$ cat src/rtl/huff_tree_merge.sv
// huff_tree_merge: sequential Huffman tree builder.
// Takes a weight-sorted list of up to four entries {weight, id}. It repeatedly
// merges the two lightest entries into a new parent node, emits each merge
// record over a valid/ready handshake, and reports the surviving root.
// Optional build macro HUFF_MERGE_SAT_EN: parent weights saturate at all-ones
// instead of wrapping. ovf flags the carry out in both builds.
module huff_tree_merge #(
    parameter int DSIZE = 18,
    parameter int OFFSET = 8,
    parameter logic [OFFSET-1:0] NODE_BASE = 8'h80
) (
    input  logic                      clk,
    input  logic                      rst_n,
    input  logic                      load_valid,
    output logic                      load_ready,
    input  logic [DSIZE-1:0]          in0,
    input  logic [DSIZE-1:0]          in1,
    input  logic [DSIZE-1:0]          in2,
    input  logic [DSIZE-1:0]          in3,
    input  logic [2:0]                in_count,
    output logic                      merge_valid,
    input  logic                      merge_ready,
    output logic [OFFSET-1:0]         merge_left,
    output logic [OFFSET-1:0]         merge_right,
    output logic [OFFSET-1:0]         merge_node,
    output logic [DSIZE-OFFSET-1:0]   merge_weight,
    output logic                      root_valid,
    output logic [OFFSET-1:0]         root_id,
    output logic [DSIZE-OFFSET-1:0]   root_weight,
    output logic                      root_err,
    output logic                      ovf
);
    localparam int W = DSIZE - OFFSET;

    typedef enum logic [1:0] {IDLE, MERGE, INSERT, DONE} state_t;

    state_t            state;
    // Entries not yet consumed by the pending merge; the two lightest live in the merge record.
    logic [DSIZE-1:0]  rest0, rest1;
    logic [2:0]        cnt;
    logic [OFFSET-1:0] next_id;

    logic [DSIZE-1:0]  new_entry, ins0, ins1, ins2, src_a, src_b;
    logic [1:0]        pos;
    logic [W:0]        sum_full;
    logic [W-1:0]      sum_w;

    // Sorted re-insertion of the parent and the next pair sum.
    always_comb begin
        new_entry = {merge_weight, merge_node};
        pos = 2'd0;
        // The new node goes behind every remaining entry of equal or lower weight.
        if (cnt >= 3'd3 && rest0[DSIZE-1:OFFSET] <= merge_weight) pos = 2'd1;
        if (cnt >= 3'd4 && rest1[DSIZE-1:OFFSET] <= merge_weight) pos = 2'd2;
        ins0 = (pos == 2'd0) ? new_entry : rest0;
        ins1 = (pos == 2'd2) ? rest1 : ((pos == 2'd1) ? new_entry : rest0);
        ins2 = (pos == 2'd2) ? new_entry : rest1;
        src_a = (state == IDLE) ? in0 : ins0;
        src_b = (state == IDLE) ? in1 : ins1;
        sum_full = {1'b0, src_a[DSIZE-1:OFFSET]} + {1'b0, src_b[DSIZE-1:OFFSET]};
`ifdef HUFF_MERGE_SAT_EN
        sum_w = sum_full[W] ? {W{1'b1}} : sum_full[W-1:0];
`else
        sum_w = sum_full[W-1:0];
`endif
    end

    // Control FSM with registered outputs.
    always_ff @(posedge clk or negedge rst_n) begin
        if (!rst_n) begin
            state        <= IDLE;
            load_ready   <= 1'b1;
            merge_valid  <= 1'b0;
            merge_left   <= '0;
            merge_right  <= '0;
            merge_node   <= '0;
            merge_weight <= '0;
            root_valid   <= 1'b0;
            root_id      <= '0;
            root_weight  <= '0;
            root_err     <= 1'b0;
            ovf          <= 1'b0;
            rest0        <= '0;
            rest1        <= '0;
            cnt          <= '0;
            next_id      <= '0;
        end else begin
            root_valid <= 1'b0;
            case (state)
                IDLE: begin
                    if (load_valid) begin
                        load_ready <= 1'b0;
                        rest0      <= in2;
                        rest1      <= in3;
                        cnt        <= in_count;
                        next_id    <= NODE_BASE;
                        ovf        <= 1'b0;
                        root_err   <= 1'b0;
                        case (in_count)
                            3'd2, 3'd3, 3'd4: begin
                                state        <= MERGE;
                                merge_valid  <= 1'b1;
                                merge_left   <= in0[OFFSET-1:0];
                                merge_right  <= in1[OFFSET-1:0];
                                merge_node   <= NODE_BASE;
                                merge_weight <= sum_w;
                                ovf          <= sum_full[W];
                            end
                            3'd1: begin
                                state       <= DONE;
                                root_valid  <= 1'b1;
                                root_id     <= in0[OFFSET-1:0];
                                root_weight <= in0[DSIZE-1:OFFSET];
                            end
                            default: begin
                                state       <= DONE;
                                root_valid  <= 1'b1;
                                root_err    <= 1'b1;
                                root_id     <= '0;
                                root_weight <= '0;
                            end
                        endcase
                    end
                end
                MERGE: begin
                    if (merge_ready) begin
                        merge_valid <= 1'b0;
                        state       <= INSERT;
                    end
                end
                INSERT: begin
                    rest0   <= ins2;
                    cnt     <= cnt - 3'd1;
                    next_id <= next_id + 1'b1;
                    if (cnt == 3'd2) begin
                        state       <= DONE;
                        root_valid  <= 1'b1;
                        root_id     <= ins0[OFFSET-1:0];
                        root_weight <= ins0[DSIZE-1:OFFSET];
                    end else begin
                        state        <= MERGE;
                        merge_valid  <= 1'b1;
                        merge_left   <= ins0[OFFSET-1:0];
                        merge_right  <= ins1[OFFSET-1:0];
                        merge_node   <= next_id + 1'b1;
                        merge_weight <= sum_w;
                        ovf          <= ovf | sum_full[W];
                    end
                end
                DONE: begin
                    state      <= IDLE;
                    load_ready <= 1'b1;
                    root_err   <= 1'b0;
                end
                default: state <= IDLE;
            endcase
        end
    end
endmodule

$ cat config.mk
export PLATFORM = asap7
export DESIGN_NAME = huff_tree_merge
export DESIGN_NICKNAME = d
export VERILOG_FILES = /design/src/rtl/huff_tree_merge.sv
export SDC_FILE = /design/constraint.sdc
export NUM_CORES = 1
export LEC_CHECK = 0
export ABC_AREA = 1
export BUFFER_PORTS_ARGS = -buffer_cell BUFx4_ASAP7_75t_R
export CAP_MARGIN = 30
export CORE_MARGIN = 0.5
export CORE_UTILIZATION = 30
export CORNER = BC
export DETAILED_ROUTE_END_ITERATION = 10
export PLACE_DENSITY = 0.51
export SYNTH_ARGS = -nofsm -noshare
export SYNTH_HDL_FRONTEND = slang
export SYNTH_SLANG_ARGS = --single-unit
$ cat constraint.sdc
# times in ps, capacitances in fF
create_clock -name clk -period 505 [get_ports clk]
set_clock_uncertainty 10 [all_clocks]
set_input_delay 101 -clock clk [delete_from_list [all_inputs] [get_ports clk]]
set_output_delay 101 -clock clk [all_outputs]
set_load 10 [all_outputs]
Word level (Yosys, flattened, before mapping)
Cells that the tools add are included.
{"block": "totals", "regBits": 106, "input_bits": 79, "output_inout_bits": 57, "word_cells": 118}
{"block": "classes", "n_addsub": 3, "order_cmp": 4, "eq_ne": 16, "n_mux": 61, "n_bitwise": 1, "reduce_logical": 17}
{"operator": "two-way mux 18 bit", "n": 7}
{"operator": "two-way mux 8 bit", "n": 12}
{"operator": "one-hot mux 8 bit (2 select lines)", "n": 6}
{"operator": "one-hot mux 10 bit (2 select lines)", "n": 3}
{"operator": "two-way mux 10 bit", "n": 5}
{"operator": "one-hot mux 18 bit (2 select lines)", "n": 1}
{"operator": "<= comparator 10 bit", "n": 2}
{"operator": "two-way mux 1 bit", "n": 14}
{"operator": "adder 10 x 10 -> 11 bit", "n": 1}
{"operator": "two-way mux 2 bit", "n": 5}
{"operator": "inequality test 2 bit, second input constant", "n": 5}
{"operator": "equality test 3 x 2 -> 1 bit, second input constant", "n": 3}
{"operator": "adder 8 x 1 -> 8 bit, second input constant", "n": 1}
{"operator": "one-hot mux 1 bit (2 select lines)", "n": 4}
{"operator": "one-hot mux 2 bit (4 select lines)", "n": 1}
{"operator": "AND reduction 2 bit", "n": 4}
{"operator": "AND reduction 4 bit", "n": 2}
{"operator": "equality test 2 bit, second input constant", "n": 3}
{"operator": "one-hot mux 3 bit (2 select lines)", "n": 1}
{"operator": "AND reduction 5 bit", "n": 1}
{"operator": "equality test 2 x 1 -> 1 bit, second input constant", "n": 2}
{"operator": "logical NOT 2 bit", "n": 2}
{"operator": "nonzero test 2 bit", "n": 2}
{"operator": "OR reduction 4 bit", "n": 1}
{"operator": "other kinds (13)", "n": 14}

Logic depth before layout (Yosys ltp)
{"block": "logic_depth", "ltp_word": 12, "ltp_mapped": 22, "depth_no_buf": 20}

Worst setup path after synthesis
OpenSTA, ideal clock, no wires.
{"block": "synth_timing", "path_kind": "register -> register", "start": "register merge_weight[3]", "end": "register merge_weight[8]", "arrival_time_ps": 365.4, "setup_slack_ps": 114.3, "path_stages_with_launch": 20, "path_buffers": 3, "period_less_slack_ps": 390.7, "cell_sequence": "DFFASRHQNx1 -> BUFx4f -> INVx1 -> NOR2x1 -> OAI21x1 -> OAI21x1 -> AOI21x1 -> AOI21x1 -> NOR2x2 -> BUFx6f -> NOR2x2 -> BUFx6f -> AOI22x1 -> AOI22x1 -> XOR2x2 -> NOR2x2 -> AOI21x1 -> OAI21x1 -> XOR2x2 -> OAI21x1"}
{"block": "synth_via", "elab_chain_len": 12, "elab_cells_between_ends": 19, "cone_classes": "1 x add/sub; 2 x order compare; 2 x eq/ne; 11 x mux; 3 x reduce/logical"}
{"element": "from (decl)", "line": "26", "text": "output logic [DSIZE-OFFSET-1:0] merge_weight,"}
{"element": "from (signal assigned)", "line": "106", "text": "merge_weight <= sum_w;"}
{"element": "from (signal assigned)", "line": "146", "text": "merge_weight <= sum_w;"}
{"element": "<= comparator 10 bit", "line": "53", "text": "if (cnt >= 3'd3 && rest0[DSIZE-1:OFFSET] <= merge_weight) pos = 2'd1;"}
{"element": "logical AND 1 bit", "line": "53"}
{"element": "two-way mux 1 bit", "line": "53"}
{"element": "two-way mux 2 bit", "line": "54", "text": "if (cnt >= 3'd4 && rest1[DSIZE-1:OFFSET] <= merge_weight) pos = 2'd2;"}
{"element": "equality test 2 x 1 -> 1 bit", "line": "56", "text": "ins1 = (pos == 2'd2) ? rest1 : ((pos == 2'd1) ? new_entry : rest0);"}
{"element": "two-way mux 18 bit (2 in a row)", "line": "56"}
{"element": "two-way mux 18 bit", "line": "59", "text": "src_b = (state == IDLE) ? in1 : ins1;"}
{"element": "adder 10 x 10 -> 11 bit *", "line": "60", "text": "sum_full = {1'b0, src_a[DSIZE-1:OFFSET]} + {1'b0, src_b[DSIZE-1:OFFSET]};"}
{"element": "two-way mux 10 bit", "line": "99", "text": "case (in_count)"}
{"element": "two-way mux 10 bit", "line": "91", "text": "if (load_valid) begin"}
{"element": "one-hot mux 10 bit (2 select lines) *", "line": "89", "text": "case (state)"}
Every way passes the cells marked *; elsewhere a longest branch is shown, timed or not. The select of a mux whose other input is x is not followed.
A chain may end at the register's enable or synchronous reset.

Final worst setup path
Same ends and word-level chain as after synthesis.

==> Flow_metrics.wiki <==
{| class="wikitable"
! Metric !! Value
|-
| Clock sink total || 106
|-
| Pin count of the biggest net entering global routing || 85
|-
| Crit path arrival time || 491 ps
|-
| Wire per inst || 2.37 µm
|-
| Unrepaired setup endpoints after global routing || false
|-
| Finished Layout Cells || 1284
|-
| Number of maximum-capacitance violations || 0
|-
| Aggregate routed wire length || 3040 µm
|-
| Floorplan die height || 20.8 µm
|-
| Post-synthesis average cell area || 0.127 µm²
|-
| Part of the Yosys area used for sequential elements || 34.2%
|-
| Hold Fails Final Rpt || 0
|-
| Total of warnings raised by yosys || 1
|-
| Antenna-violating nets left || 0
|-
| H-tree level count || 3
|-
| Tcrit/Tclk final || 91.8%
|-
| Parity-gate share of the synthesized area counting xor and xnor cells || 5.54%
|-
| Worst Max-Slew Pin Slew || 250 ps
|-
| Die outline area || 433 µm²
|-
| Half-perimeter wire length after detailed placement || 2310 µm
|-
| Cell area after synthesis || 118 µm²
|-
| Largest driver fanout on the critical path || 20
|-
| # resized after CTS || 0
|-
| Class of the worst hold path || flop to flop
|-
| Synthesized instance count || 928
|-
| Chip width || 20.8 µm
|-
| Total via count in the routed design || 8927
|-
| Mean number of vias per cell || 6.95
|-
| Complex-gate fraction of the synthesized area || 32.0%
|-
| Register bit count reported by yosys || 106
|-
| Count of standard-cell rows || 73
|-
| Run status || completed
|-
| Insertion delay to the later sink of the worst-skew pair || 53 ps
|-
| Crit Path Category || flop to flop
|-
| Residual overflow from global routing || 0
|-
| Root buf cell || BUFx4_ASAP7_75t_R
|-
| Wire length of the first global-routing pass || 4570 µm
|-
| Remaining routing DRC violations || 0
|-
| Net total in the final layout || 1213
|-
| Clock transition at the register clock pins on the worst setup and hold paths after CTS || 26 ps
|-
| Post-cts hold buffer count || 0
|-
| Input/output buffers || 135
|-
| TritonRoute pass-1 iters || 4
|-
| Setup Fix Bufs, Post-CTS || 0
|-
| Inst Count DP || 1268
|-
| Clock tree from TritonCTS || built
|-
| Setup TNS || 0 ps
|-
| Required time at the worst-slack endpoint || 533 ps
|-
| Largest family of logic cells by synthesized area || compound AO/OA/AOI/OAI gates
|-
| Worst Hold Slack || 28.5 ps
|-
| Worst slew margin || 21.9%
|-
| Worst setup slack after layout || 41.4 ps
|-
| Global placer's final weighted congestion || 0.567
|-
| Area of the core || 388 µm²
|-
| Initial core utilization || 30.3%
|-
| Basic-gate share of the synthesized area counting and, or, nand and nor cells || 17.9%
|-
| Adder-cell share of the synthesized area || 0.285%
|-
| Fraction of final layout cells with drive strength greater than 1 || 23.9%
|-
| Number of fillers in the final layout || 1978
|-
| Setup violators final || 0
|-
| Number of global-route vias before repair || 7973
|-
| Maximum clock path buffer count || 2
|-
| Setup Slack @ Placement || 45.9 ps
|-
| Max Clk Rate || 2.16 GHz
|-
| Synthesis-to-layout area growth || 17.8%
|-
| Critical path capture point type || flop
|-
| Total GRT Usage || 8.53%
|-
| CP Launch Type || flop
|-
| Total inserted antenna cells || 0
|-
| Final Slew Violations || 0
|-
| Io pins || 136
|-
| Cell variety after synth || 34
|-
| Post-route minimum period || 464 ps
|-
| DRC marker count from the first detailed-route iteration || 177
|-
| Number of clock buffers inserted by TritonCTS || 9
|}
-- worst max-delay path, cell delays in order (launching register included) --
cell,delay [ps]
DFFASRHQNx1_ASAP7_75t_R,80
XNOR2x2_ASAP7_75t_R,36
NAND2x1_ASAP7_75t_R,14
NOR2x2_ASAP7_75t_R,15
AND3x1_ASAP7_75t_R,17
OAI21x1_ASAP7_75t_R,14
NAND2x2_ASAP7_75t_R,25
NAND2x1_ASAP7_75t_R,68
NOR2x1_ASAP7_75t_R,16
AO21x1_ASAP7_75t_R,23
AOI21x1_ASAP7_75t_R,13
XOR2x2_ASAP7_75t_R,37
NOR2x2_ASAP7_75t_R,13
AOI21x1_ASAP7_75t_R,12
OAI21x1_ASAP7_75t_R,13
XOR2x2_ASAP7_75t_R,23
OAI21x1_ASAP7_75t_R,9
-- layer usage --
layer  wire, µm  GRT usage (%)
M2         1410           22.7
M3         1390           15.8
M4          182           1.75
M5           56           1.49
M6            0              0
M7            0              0
-- cell usage after synthesis, drive strengths merged --
cell type    n  area, µm²
OA22         1      0.146
OAI22        9       1.31
NOR2        73       6.79
OR2          2      0.175
TIEHI        1     0.0437
XNOR2       19       3.15
MAJ          1      0.131
NAND2       81       7.32
OAI21       52       6.07
OA21        39       3.98
BUF         60       4.99
OR4          2      0.204
AO22         9       1.18
NAND3        9       1.44
AO221        8       1.17
NOR3         3      0.481
AO21       115       10.1
AND3        38       3.32
DFFASRHQN  106       40.2
FA           1      0.204
AO32         3      0.350
AND2        15       1.31
AOI22       39       5.69
AOI21       66       7.70
INV        155       6.85
XOR2        21       3.37
-- placed cells by master, fill, tap and decap left out, types with 4 or more instances in the layout --
master	count
NOR2x2_ASAP7_75t_R	7
AND2x2_ASAP7_75t_R	15
XNOR2x2_ASAP7_75t_R	12
OA21x2_ASAP7_75t_R	39
OAI22x1_ASAP7_75t_R	9
AO221x1_ASAP7_75t_R	8
INVx1_ASAP7_75t_R	150
OAI21x1_ASAP7_75t_R	52
AO22x1_ASAP7_75t_R	9
NAND3x1_ASAP7_75t_R	9
TIEHIx1_ASAP7_75t_R	106
XOR2x2_ASAP7_75t_R	21
AOI22x1_ASAP7_75t_R	39
NAND2x1_ASAP7_75t_R	77
NOR2x1_ASAP7_75t_R	66
AOI21x1_ASAP7_75t_R	66
NAND2x2_ASAP7_75t_R	4
AND3x1_ASAP7_75t_R	38
DFFASRHQNx1_ASAP7_75t_R	106
XNOR2x1_ASAP7_75t_R	7
BUFx4_ASAP7_75t_R	144
INVx2_ASAP7_75t_R	4
AO21x1_ASAP7_75t_R	115
BUFx3_ASAP7_75t_R	12
-- final cells by class --
class	count	area (µm²)	area share, %
Clock buffer	12	1.30	0.937
Clock inverter	4	0.627	0.453
Inverter	155	6.87	4.96
Multi-Input combinational cell	606	65.6	47.3
Sequential cell	106	40.2	29.0
Tap cell	146	4.26	3.07
Tie cell	106	4.64	3.35
Timing Repair Buffer	149	15.1	10.9
-- through the flow --
stage               cell area (µm²)  utilization, %
floorplan                       122               -
global placement                137            35.2
detailed placement              137            35.2
CTS                             139            35.7
global route                    139            35.7
finish                          139            35.7
-- cells by family after synthesis --
logic type | Yosys count
flops | 106
other cells | 1
simple gates | 223
compound gates | 341
buf+inv | 215
xor+xnor | 40
fa+ha+maj | 2
-- sequential cells by signal (all words and copies together), names as in the netlist, 2 cells and up --
signal,flops
merge_node,8
state,2
rest1,18
root_weight,10
next_id,8
merge_weight,10
root_id,8
rest0,18
merge_left,8
merge_right,8
cnt,3
-- path summary, 6_finish.rpt --
path / start / to / slack [ps] / cells after the start
hold / removal: next_id[5] / next_id[5] / 29 / 1
max in group asynchronous: rst_n / merge_weight[2] / 318 / 2
hold reg to reg: next_id[5] / next_id[5] / 29 / 1
setup reg to reg: merge_weight[3] / merge_weight[8] / 41 / 16
min in group asynchronous: rst_n / merge_left[2] / 42 / 1
setup / recovery: merge_weight[3] / merge_weight[8] / 41 / 16
Power is left out: the tool's default activity adds up to more than one toggle a clock period on the data nets, which glitch-free logic cannot reach.
